`config.mk`:
```
export PLATFORM = asap7
export DESIGN_NAME = timer_counter
export DESIGN_NICKNAME = d
export VERILOG_FILES = /design/src/rtl/timer_counter_pkg.sv /design/src/rtl/timer_counter.sv
export SDC_FILE = /design/constraint.sdc
export NUM_CORES = 1
export LEC_CHECK = 0
export BUFFER_PORTS_ARGS = -buffer_cell BUFx2_ASAP7_75t_R
export CORE_AREA = 1 1 11.6 11.8
export CORNER = TC
export DETAILED_ROUTE_END_ITERATION = 10
export DIE_AREA = 0 0 12.6 12.8
export PLACE_DENSITY = 0.81
export SYNTH_ARGS = -nofsm -noshare
export SYNTH_HDL_FRONTEND = slang
export SYNTH_SLANG_ARGS = --single-unit
```
`constraint.sdc`:
```
# times in ps, capacitances in fF
create_clock -name clk -period 470 [get_ports clk]
set_clock_uncertainty 20 [all_clocks]
set_input_delay 117.5 -clock clk [delete_from_list [all_inputs] [get_ports clk]]
set_output_delay 117.5 -clock clk [all_outputs]
set_load 2 [all_outputs]
```
`src/rtl/timer_counter_pkg.sv`:
```
// Shared timer constants: register word offsets, CTRL bit positions, Mode values
// and FSM state encodings, used by the timer and by CPU-side code.
package timer_counter_pkg;

  typedef enum logic [1:0] {
    ST_IDLE = 2'd0,
    ST_LOAD = 2'd1,
    ST_CNT  = 2'd2,
    ST_INT  = 2'd3
  } tc_state_e;

  localparam logic [1:0] ADDR_CTRL   = 2'd0;
  localparam logic [1:0] ADDR_PRESET = 2'd1;
  localparam logic [1:0] ADDR_COUNT  = 2'd2;
  localparam logic [1:0] ADDR_RSVD   = 2'd3;

  localparam int CTRL_W        = 4;
  localparam int CTRL_EN_BIT   = 0;
  localparam int CTRL_MODE_LSB = 1;
  localparam int CTRL_IM_BIT   = 3;

  localparam logic [1:0] MODE_ONESHOT  = 2'd0;
  localparam logic [1:0] MODE_PERIODIC = 2'd1;

  // Observation bundle: current FSM state and the raw (unmasked) interrupt flag.
  typedef struct packed {
    tc_state_e state;
    logic      irq_flag;
  } tc_dbg_t;

endpackage

```
`src/rtl/timer_counter.sv`:
```
// Memory-mapped down-counting timer: CTRL/PRESET/COUNT registers, a four-state
// FSM (IDLE/LOAD/CNT/INT) and a maskable interrupt flag.
module timer_counter
  import timer_counter_pkg::*;
(
  input  logic        clk,
  input  logic        reset,
  input  logic [1:0]  Addr,
  input  logic        WE,
  input  logic [31:0] Din,
  output logic [31:0] Dout,
  output logic        IRQ,
  output tc_dbg_t     dbg_o
);

  // Bus handshake: a write is a single-cycle WE strobe with Addr/Din valid on the
  // same rising edge; there is no ready/stall, every strobe is accepted.

  tc_state_e          state_q, state_d;
  logic [CTRL_W-1:0]  ctrl_q, ctrl_d;
  logic [31:0]        preset_q, preset_d;
  logic [31:0]        count_q, count_d;
  logic               irq_flag_q, irq_flag_d;

  logic       enable;
  logic [1:0] mode;
  logic       im;
  logic       ctrl_wr;
  logic       preset_wr;

  logic load_count;
  logic dec_count;
  logic zero_count;
  logic irq_set;
  logic irq_clr_auto;
  logic en_clr_auto;

  assign enable    = ctrl_q[CTRL_EN_BIT];
  assign mode      = ctrl_q[CTRL_MODE_LSB +: 2];
  assign im        = ctrl_q[CTRL_IM_BIT];
  assign ctrl_wr   = WE && (Addr == ADDR_CTRL);
  assign preset_wr = WE && (Addr == ADDR_PRESET);

  always_ff @(posedge clk) begin
    if (reset) begin
      state_q <= ST_IDLE;
    end else begin
      state_q <= state_d;
    end
  end

  always_comb begin
    state_d = state_q;
    unique case (state_q)
      ST_IDLE: if (enable) state_d = ST_LOAD;
      ST_LOAD: state_d = ST_CNT;
      ST_CNT: begin
        if (!enable) begin
          state_d = ST_IDLE;
        end else if (count_q <= 32'd1) begin
          state_d = ST_INT;
        end
      end
      ST_INT: state_d = (mode == MODE_PERIODIC) ? ST_LOAD : ST_IDLE;
      default: state_d = ST_IDLE;
    endcase
  end

  always_comb begin
    load_count   = 1'b0;
    dec_count    = 1'b0;
    zero_count   = 1'b0;
    irq_set      = 1'b0;
    irq_clr_auto = 1'b0;
    en_clr_auto  = 1'b0;
    unique case (state_q)
      ST_IDLE: ;
      ST_LOAD: load_count = 1'b1;
      ST_CNT: begin
        if (enable) begin
          // COUNT<=1 covers PRESET=0, which must time out like PRESET=1.
          if (count_q > 32'd1) begin
            dec_count = 1'b1;
          end else begin
            zero_count = 1'b1;
            irq_set    = 1'b1;
          end
        end
      end
      ST_INT: begin
        if (mode == MODE_PERIODIC) begin
          irq_clr_auto = 1'b1;
        end else begin
          en_clr_auto = 1'b1;
        end
      end
      default: ;
    endcase
  end

  always_comb begin
    count_d = count_q;
    if (load_count) begin
      count_d = preset_q;
    end else if (dec_count) begin
      count_d = count_q - 32'd1;
    end else if (zero_count) begin
      count_d = 32'd0;
    end

    preset_d = preset_wr ? Din : preset_q;

    // A CPU write to CTRL overrides the one-shot auto-clear of Enable.
    ctrl_d = ctrl_q;
    if (en_clr_auto) ctrl_d[CTRL_EN_BIT] = 1'b0;
    if (ctrl_wr)     ctrl_d = Din[CTRL_W-1:0];

    // A timeout on the same edge as a CTRL write must still be seen.
    irq_flag_d = irq_flag_q;
    if (ctrl_wr || irq_clr_auto) irq_flag_d = 1'b0;
    if (irq_set)                 irq_flag_d = 1'b1;
  end

  always_ff @(posedge clk) begin
    if (reset) begin
      ctrl_q     <= '0;
      preset_q   <= '0;
      count_q    <= '0;
      irq_flag_q <= 1'b0;
    end else begin
      ctrl_q     <= ctrl_d;
      preset_q   <= preset_d;
      count_q    <= count_d;
      irq_flag_q <= irq_flag_d;
    end
  end

  always_comb begin
    Dout = 32'd0;
    unique case (Addr)
      ADDR_CTRL:   Dout = {{(32-CTRL_W){1'b0}}, ctrl_q};
      ADDR_PRESET: Dout = preset_q;
      ADDR_COUNT:  Dout = count_q;
      ADDR_RSVD:   Dout = 32'd0;
      default:     Dout = 32'd0;
    endcase
  end

  assign IRQ            = im & irq_flag_q;
  assign dbg_o.state    = state_q;
  assign dbg_o.irq_flag = irq_flag_q;

endmodule

```
==> metrics.md, run 1 <==
| Metric | Value |
|---|---|
| Worst slew margin | `44.1%` |
| I/O pins | `73` |
| ANT cells | `0` |
| Uppermost layer routed | `M5` |
| CP Capture Type | `output pin` |
| Core area | `111 µm²` |
| Register area share after synthesis | `32.7%` |
| First-pass GRT wire length | `2.07 mm` |
| Drt pass-1 iters | `3` |
| Slew Limit Fails | `0` |
| FP Rows | `39` |
| Die ar. | `161 µm²` |
| M2 WL | `468 µm` |
| Total GRT Usage | `9.75%` |
| Die width | `12.6 µm` |
| Buffers added on ports | `72` |
| Worst path arrival time | `288 ps` |
| Endpoints failing hold | `0` |
| Largest net degree at the start of global routing | `65` |
| Setup bufs post-CTS | `0` |
| Area grow syn2layout | `8.31%` |
| Syn_area_per_cell | `0.140 µm²` |
| Clock insertion delay at the later pin of the skew report | `64 ps` |
| Worst slew pin tran | `179 ps` |
| Minimum clock period | `426 ps` |
| WL M3 | `647 µm` |
| Most frequent cells in the layout | `BUFx2, DFFHQNx1, NAND2x1, OAI22x1, OA211x2` |
| CTS sink count | `71` |
| Final setup violation count | `0` |
| M4 wire length | `110 µm` |
| Unrepaired setup endpoints after global routing | `false` |
| Post-Syn Nets | `490` |
| Hpwl dp | `885 µm` |
| Clk slew on worst S/H paths | `33 ps` |
| Synth Register Bits | `71` |
| CTS Buffer Depth | `2` |
| Pre-CTS WS | `46.2 ps` |
| CTS buffer count | `9` |
| Starting Density | `57.1%` |
| Hold Crit Class | `flip-flop to flip-flop` |
| Worst EP required | `333 ps` |
| Filler cells | `600` |
| Root Driver | `BUFx2` |
| Max Cap Violations | `0` |
| Synth cell types | `38` |
| Worst setup margin | `44.2 ps` |
| Routed len/inst | `2.21 µm` |
| Share of layout cells above drive strength 1 | `45.6%` |
| Drt total wl | `1.28 mm` |
| Startpoint class of the critical path | `input port` |
| Die Y | `12.8 µm` |
| Mapped Cells | `453` |
| CTS H-tree lvls | `3` |
| PD cells | `5010 mW/mm²` |
| Final core utilization | `61.9%` |
| # hold bufs at CTS | `0` |
| Starting DRT DRC Count | `171` |
| Total negative slack | `0 ps` |
| CTS tree | `built` |
| Crit Path Category | `input port to output pin` |
| Hold Slack | `51.6 ps` |
| Final period util | `90.6%` |
| Vias | `4528` |
| F_max | `2.35 GHz` |
| Vias in the first global route | `4417` |
| Post-CTS sizing | `0` |
| Total power | `0.000344 W` |
| Status | `completed` |
| Syn Std Cell Area | `63.4 µm²` |
| Placer Congestion | `0.578` |
| LEAKAGE | `70.2 nW` |
| Max FO, Critical Path | `32` |
| Detail Route Antenna Nets | `0` |
| Grt total ovfl | `0` |
| Remaining DRCs | `0` |
| Nets | `534` |
| Most common cell after layout, fill and taps aside | `BUFx2` |
| Via density | `7.83` |
| Synth Warn # | `1` |
| VDD IR max | `2.88 mV` |
[registers in the layout, summed over array words and instances (netlist names)]
| signal | count |
|---|---|
| preset_q | 32 |
| state_q | 2 |
| irq_flag_q | 1 |
| ctrl_q | 4 |
| count_q | 32 |
[per-stage QoR]
step	cells	instance area [µm²]
floorplan	453	63.4
global placement	564	67.4
detailed placement	564	67.4
CTS	578	68.6
global route	578	68.6
finish	578	68.6
[critical path, stage by stage]
cell	delay (ps)
BUFx2	23
INVx1	28
NAND2x1	22
BUFx6f	42
OAI22x1	22
BUFx2	27
[layout make-up]
class	instances	area (µm²)	share of cell area [%]
clock buffers	14	1.24	1.81
inverters	15	0.685	0.999
repair buffers	79	6.09	8.88
flip-flops and latches	71	20.7	30.2
well taps	78	2.27	3.31
multi-input cells	321	37.6	54.8
[where the power goes]
group / internal (W) / total, W / switching [W]
logic: 0.0000268 / 0.0000532 / 0.0000264
registers: 0.000184 / 0.000191 / 0.00000691
clock network: 0.0000399 / 0.0000996 / 0.0000597
total: 0.000251 / 0.000344 / 0.0000930
[synth_stat cells, drive strengths merged]
library cell  number  area [µm²]
DFFHQN            71        20.7
BUF               46        4.34
NAND2             46        4.02
OAI22             41        5.98
OA211             37        4.32
AND4              26        2.77
OR3               22        1.92
AND2              19        1.72
INV               15       0.685
XOR2              15        2.46
NOR2              13        1.49
AND3              12        1.05
OA21              12        1.22
AOI21             11        1.28
AO22              10        1.46
XNOR2              9        1.46
AO21               8       0.700
OAI21              8       0.933
AND5               7        1.17
OA222              6        1.05
OA22               6       0.875
OR2                6       0.525
AOI211             2       0.350
NAND3              2       0.321
AO31               1       0.233
OA31               1       0.219
OR4                1       0.102
[per-layer routing]
metal	track usage [%]	vias up
M1	-	1750
M2	21.3	2459
M3	20.4	265
M4	2.28	54
M5	3.47	0
M6	0	0
M7	0	-
[kinds of logic (layout without fill, tap and decap cells)]
group	after synthesis	in the layout	synth area share (%)
simple gates	154	154	23.8
flops	71	71	32.7
compound gates	143	143	29.4
xor+xnor	24	24	6.19
buf+inv	61	108	7.94
[worst paths after layout]
check | startpoint | end | slack, ps | depth (start not counted)
worst max-delay path | Addr[0] | Dout[18] | 44 | 6
worst max register to register | count_q[6] | count_q[7] | 118 | 6
worst min register to register | ctrl_q[0] | state_q[0] | 52 | 2
worst min-delay path | ctrl_q[0] | state_q[0] | 52 | 2
(Power assumes the default switching activity.)
==> run 2: changes to the inputs <==
BUFFER_PORTS_ARGS = not set   (was -buffer_cell BUFx2_ASAP7_75t_R)
CORE_AREA = 1 1 11.1 11.3   (was 1 1 11.6 11.8)
DIE_AREA = 0 0 12.1 12.3   (was 0 0 12.6 12.8)
DONT_BUFFER_PORTS = 1   (was not set)
==> metrics.md, run 2 (synthesis results as in run 1) <==
| Metric | Value |
|---|---|
| VDD IR max | `2.39 mV (was 2.88 mV)` |
| Clock insertion delay at the later pin of the skew report | `64 ps (about the same)` |
| Share of layout cells above drive strength 1 | `36.7% (was 45.6%)` |
| CP Capture Type | `output pin (unchanged)` |
| Most common cell after layout, fill and taps aside | `DFFHQNx1 (was BUFx2)` |
| Via density | `8.53 (was 7.83)` |
| Max Cap Violations | `0 (unchanged)` |
| CTS sink count | `71 (unchanged)` |
| Buffers added on ports | `0 (was 72)` |
| Flop pwr share | `55.1% (was 55.6%)` |
| Core area | `100 µm² (was 111 µm²)` |
| Worst path arrival time | `239 ps (was 288 ps)` |
| Status | `completed (unchanged)` |
| Slew Limit Fails | `0 (unchanged)` |
| Drt total wl | `1.25 mm (was 1.28 mm)` |
| ANT cells | `0 (unchanged)` |
| LEAKAGE | `63.3 nW (was 70.2 nW)` |
| CTS buffer count | `9 (unchanged)` |
| Placed cell count | `488 (was 564)` |
| FF-to-FF Start | `count_q[4] (was count_q[6])` |
| Hold Slack | `28.6 ps (was 51.6 ps)` |
| FP Rows | `37 (was 39)` |
| CTS Buffer Depth | `2 (unchanged)` |
| Switch share | `26.1% (was 27.0%)` |
| Detail Route Antenna Nets | `0 (unchanged)` |
| Root Driver | `BUFx2 (unchanged)` |
| Max FO, Critical Path | `17 (was 32)` |
| F_max | `2.66 GHz (was 2.35 GHz)` |
| Starting DRT DRC Count | `72 (was 171)` |
| Routed len/inst | `2.48 µm (was 2.21 µm)` |
| Hold Path Stages | `1 (was 2)` |
| Endpoints failing hold | `0 (unchanged)` |
| Drt pass-1 iters | `4 (was 3)` |
| First-pass GRT wire length | `1.99 mm (was 2.07 mm)` |
| Reg2reg setup slack | `94 ps (was 118 ps)` |
| Most frequent cells in the layout | `DFFHQNx1, NAND2x1, OAI22x1, OA211x2, OR3x1 (was BUFx2, DFFHQNx1, NAND2x1, OAI22x1, OA211x2)` |
| Placer Congestion | `0.590 (was 0.578)` |
| Worst EP required | `333 ps (about the same)` |
| Die ar. | `149 µm² (was 161 µm²)` |
| # hold bufs at CTS | `0 (unchanged)` |
| Total negative slack | `0 ps (unchanged)` |
| PD cells | `5470 mW/mm² (was 5010 mW/mm²)` |
| Final period util | `80.1% (was 90.6%)` |
| Final setup violation count | `0 (unchanged)` |
| Die width | `12.1 µm (was 12.6 µm)` |
| Unrepaired setup endpoints after global routing | `false (unchanged)` |
| Remaining DRCs | `0 (unchanged)` |
| R2r endpoint | `count_q[22] (was count_q[7])` |
| Worst slew pin tran | `162 ps (was 179 ps)` |
| Vias in the first global route | `4046 (was 4417)` |
| Area grow syn2layout | `0.0685% (was 8.31%)` |
| M2 WL | `450 µm (was 468 µm)` |
| Largest registers | `count_q (32), preset_q (32), ctrl_q (4) (unchanged)` |
| Comb pwr share | `12.5% (was 15.5%)` |
| Starting Density | `63.2% (was 57.1%)` |
| Largest net degree at the start of global routing | `65 (unchanged)` |
| CTS tree | `built (unchanged)` |
| Minimum clock period | `377 ps (was 426 ps)` |
| Net switching power | `0.0000906 W (was 0.0000930 W)` |
| Worst slew margin | `49.4% (was 44.1%)` |
| CTS H-tree lvls | `3 (unchanged)` |
| Post-CTS sizing | `0 (unchanged)` |
| WL M3 | `606 µm (was 647 µm)` |
| Final non-filler cell total | `504 (was 578)` |
| Die Y | `12.3 µm (was 12.8 µm)` |
| M4 wire length | `133 µm (was 110 µm)` |
| Clk slew on worst S/H paths | `34 ps (was 33 ps)` |
| Setup bufs post-CTS | `0 (unchanged)` |
| Nets | `462 (was 534)` |
| Hold-critical path endpoint | `count_q[2] (was state_q[0])` |
| Hold Crit Class | `input port to flip-flop (was flip-flop to flip-flop)` |
| Vias | `4300 (was 4528)` |
| Hpwl dp | `873 µm (was 885 µm)` |
| Hold path start | `reset (was ctrl_q[0])` |
| Startpoint class of the critical path | `input port (unchanged)` |
| Clock Power Share | `32.4% (was 28.9%)` |
| Total GRT Usage | `10.2% (was 9.75%)` |
| Grt total ovfl | `0 (unchanged)` |
| Cell-internal power | `0.000256 W (was 0.000251 W)` |
| Crit Path Category | `input port to output pin (unchanged)` |
| I/O pins | `73 (unchanged)` |
| R2R cell count | `5 (was 6)` |
## run 2: cell types whose count changed in the layout (fill, tap and decap cells not counted), sizes merged
cell	delta
INV	+1
BUF	-71
## run 2: layout make-up
cell class              instances  area, µm²
repair buffers                  7      0.671
clock buffers                  15       1.49
flip-flops and latches         71       20.7
clock inverters                 1     0.0729
inverters                      15      0.685
well taps                      74       2.16
fillers                       518       36.9
multi-input cells             321       37.6
## run 2: power by group through the flow
stage	clock [W]	sequential, W	combinational (W)
floorplan	0	0.000198	0.0000446
global placement	0	0.000199	0.0000425
detailed placement	0	0.000199	0.0000431
CTS	0.000114	0.000191	0.0000433
global route	0.000119	0.000191	0.0000452
finish	0.000113	0.000191	0.0000433
## run 2: per-layer routing
layer  track usage (%)  part of all wire, %  up-vias
M1                   -                    -     1607
M2                22.5                   36     2354
M3                20.5                   49      280
M4                3.03                   11       59
M5                4.00                  4.6        0
M6                   0                    0        0
M7                   0                    0        -
## run 2: stage by stage
| stage | cell area [µm²] | total power (W) | setup WS, ps | utilization (%) |
|---|---|---|---|---|
| final | 63.4 | 0.000347 | 93.4 | 63.2 |
| after global routing | 63.4 | 0.000356 | 85.8 | 63.2 |
| after CTS | 63.4 | 0.000348 | 96.3 | 63.2 |
| after detailed placement | 61.8 | 0.000242 | 96.4 | 61.6 |
| after global placement | 61.8 | 0.000242 | 100 | 61.6 |
| after floorplan | 63.4 | 0.000242 | 29.5 | - |
## run 2: worst max-delay path by stage
stage / from / endpoint / slack [ps]
2_1_floorplan: Addr[1] / Dout[11] / 29
3_3_place_gp: Addr[1] / Dout[19] / 100
3_5_place_dp: Addr[0] / Dout[16] / 96
4_1_cts: Addr[0] / Dout[16] / 96
5_1_grt: count_q[4] / count_q[12] / 86
6_report: Addr[0] / Dout[16] / 93
## run 2: worst max-delay path: stages
cell and delay [ps]:
INVx1 23, NAND2x1 18, BUFx3 39, OAI22x1 32
==> run 3: changes to the inputs <==
CORE_AREA = 1 1 11.7 11.9   (was 1 1 11.1 11.3)
DIE_AREA = 0 0 12.7 12.9   (was 0 0 12.1 12.3)
PLACE_DENSITY = 0.77   (was 0.81)
clock period = 300 ps   (was 470 ps; I/O delays follow)
==> metrics.md, run 3 (synthesis results as in run 1) <==
| Metric | Value |
|---|---|
| Unrepaired setup endpoints after global routing | `false (unchanged)` |
| Largest net degree at the start of global routing | `39 (was 65)` |
| CTS tree | `built (unchanged)` |
| Pre-CTS WS | `18.6 ps (was 96.4 ps)` |
| Worst setup margin | `8.01 ps (was 93.4 ps)` |
| Crit-path cells | `AND2x2, AO21x1, OAI22x1 (was INVx1, NAND2x1, BUFx3, OAI22x1)` |
| F_max | `3.42 GHz` |
| Vias in the first global route | `4277 (was 4046)` |
| Status | `completed (unchanged)` |
| Grt total ovfl | `0 (unchanged)` |
| Core area | `115 µm² (was 100 µm²)` |
| Minimum clock period | `292 ps` |
| Final period util | `97.3%` |
| Max incr delay on CP | `62 ps (was 39 ps)` |
| CTS sink count | `71 (unchanged)` |
| Most frequent cells in the layout | `DFFHQNx1, BUFx3, NAND2x1, OAI22x1, OA211x2 (was DFFHQNx1, NAND2x1, OAI22x1, OA211x2, OR3x1)` |
| Remaining DRCs | `0 (unchanged)` |
| Placer Congestion | `0.613 (was 0.590)` |
| CP max stage cell | `DFFHQNx1 (was BUFx3)` |
| Die ar. | `164 µm² (was 149 µm²)` |
| VDD IR max | `4.46 mV (was 2.39 mV)` |
| Area grow syn2layout | `7.85% (was 0.0685%)` |
| Final setup violation count | `0 (unchanged)` |
| Routed len/inst | `2.36 µm (was 2.48 µm)` |
| WL M3 | `656 µm (was 606 µm)` |
| Starting DRT DRC Count | `130 (was 72)` |
| ANT cells | `0 (unchanged)` |
| Clk slew on worst S/H paths | `22 ps (was 34 ps)` |
| M2 WL | `475 µm (was 450 µm)` |
| CTS buffer count | `9 (unchanged)` |
| CP Capture Type | `output pin (unchanged)` |
| LEAKAGE | `73.9 nW (was 63.3 nW)` |
| I/O pins | `73 (unchanged)` |
| CTS H-tree lvls | `3 (unchanged)` |
| CTS Buffer Depth | `2 (unchanged)` |
| Hold Crit Class | `input port to flip-flop (unchanged)` |
| Crit Path Category | `flip-flop to output pin (was input port to output pin)` |
| Total negative slack | `0 ps (unchanged)` |
| Largest registers | `count_q (32), preset_q (32), ctrl_q (4) (unchanged)` |
| Drt total wl | `1.32 mm (was 1.25 mm)` |
| Nets | `513 (was 462)` |
| Vias | `4484 (was 4300)` |
| Share of layout cells above drive strength 1 | `44.2% (was 36.7%)` |
| Endpoints failing hold | `0 (unchanged)` |
| Max Cap Violations | `0 (unchanged)` |
| Max FO, Critical Path | `3 (was 17)` |
| Detail Route Antenna Nets | `0 (unchanged)` |
| Starting Density | `55.2% (was 63.2%)` |
| Delay-heaviest family, CP | `flip-flops (was buffers and inverters)` |
| Critical path buffer and inverter count | `0 (was 2)` |
| Buffers added on ports | `0 (unchanged)` |
| Die Y | `12.9 µm (was 12.3 µm)` |
| PD cells | `8140 mW/mm² (was 5470 mW/mm²)` |
| FP Rows | `40 (was 37)` |
| Worst slew margin | `54.1% (was 49.4%)` |
| Via density | `8.01 (was 8.53)` |
| Worst path arrival time | `197 ps (was 239 ps)` |
| Filler cells | `617 (was 518)` |
| Startpoint class of the critical path | `flip-flop (was input port)` |
| Die width | `12.7 µm (was 12.1 µm)` |
| Worst slew pin tran | `147 ps (was 162 ps)` |
| Worst EP required | `205 ps (was 333 ps)` |
| Most common cell after layout, fill and taps aside | `DFFHQNx1 (unchanged)` |
| Post-route cell area | `68.3 µm² (was 63.4 µm²)` |
| M4 wire length | `119 µm (was 133 µm)` |
| Drt pass-1 iters | `4 (unchanged)` |
| Placed Area | `66.3 µm² (was 61.8 µm²)` |
| Total GRT Usage | `9.91% (was 10.2%)` |
| Clock insertion delay at the later pin of the skew report | `63 ps (was 64 ps)` |
| Slew Limit Fails | `0 (unchanged)` |
| Hpwl dp | `975 µm (was 873 µm)` |
| Root Driver | `BUFx4 (was BUFx2)` |
| First-pass GRT wire length | `2.09 mm (was 1.99 mm)` |
## run 3: cell count changes in the layout (fill, tap and decap cells not counted)
cell / change
INVx1: -2
NAND2x2: +2
INVx2: +2
NAND2x1: -2
BUFx10: -1
INVx3: -1
BUFx4f: -2
BUFx3: +43
BUFx2: -2
BUFx4: +9
BUFx6f: +4
## run 3: area by class of cell
cell class / instances / area (µm²) / share of cell area (%)
multi-input cells: 321 / 37.7 / 55.2
inverters: 15 / 0.714 / 1.05
flip-flops and latches: 71 / 20.7 / 30.3
clock buffers: 15 / 1.53 / 2.24
repair buffers: 58 / 5.31 / 7.77
well taps: 80 / 2.33 / 3.41
## run 3: layer usage
| metal | global-route usage [%] | share of wire, % | up-vias |
|---|---|---|---|
| M1 | - | - | 1707 |
| M2 | 20.9 | 36 | 2453 |
| M3 | 20.4 | 50 | 256 |
| M4 | 3.51 | 9.0 | 68 |
| M5 | 3.58 | 5.2 | 0 |
| M6 | 0 | 0 | 0 |
| M7 | 0 | 0 | - |
## run 3: worst paths after layout
check,from,end,slack (ps),cells after the start
max,preset_q[1],Dout[1],8,3
min,Din[8],preset_q[8],5,1
max reg2reg,count_q[18],count_q[5],8,6
min reg2reg,preset_q[0],count_q[0],55,2
## run 3: metrics by stage
step                      util [%]  std cells  total power [W]  hold slack (ps)
final                         59.5        560         0.000556             5.00
after global routing          59.5        560         0.000570            0.339
after CTS                     59.2        556         0.000556             3.57
after detailed placement      57.7        539         0.000383             56.3
after global placement        57.7        539         0.000382             55.3
after floorplan                  -        453         0.000382             51.5
## run 3: repair_timing
item                       4_1_cts  5_1_grt
resized for setup                0        0
setup buffers                    0        2
hold endpoints to repair        19        2
setup endpoints to repair        0        2
hold buffers                     2        2
## run 3: power breakdown
group          switching (W)  leakage (nW)  internal (W)
clock              0.0000942          1.79     0.0000868
combinational      0.0000396          56.4     0.0000363
sequential        0.00000967          15.7      0.000290
total               0.000143          73.9      0.000413
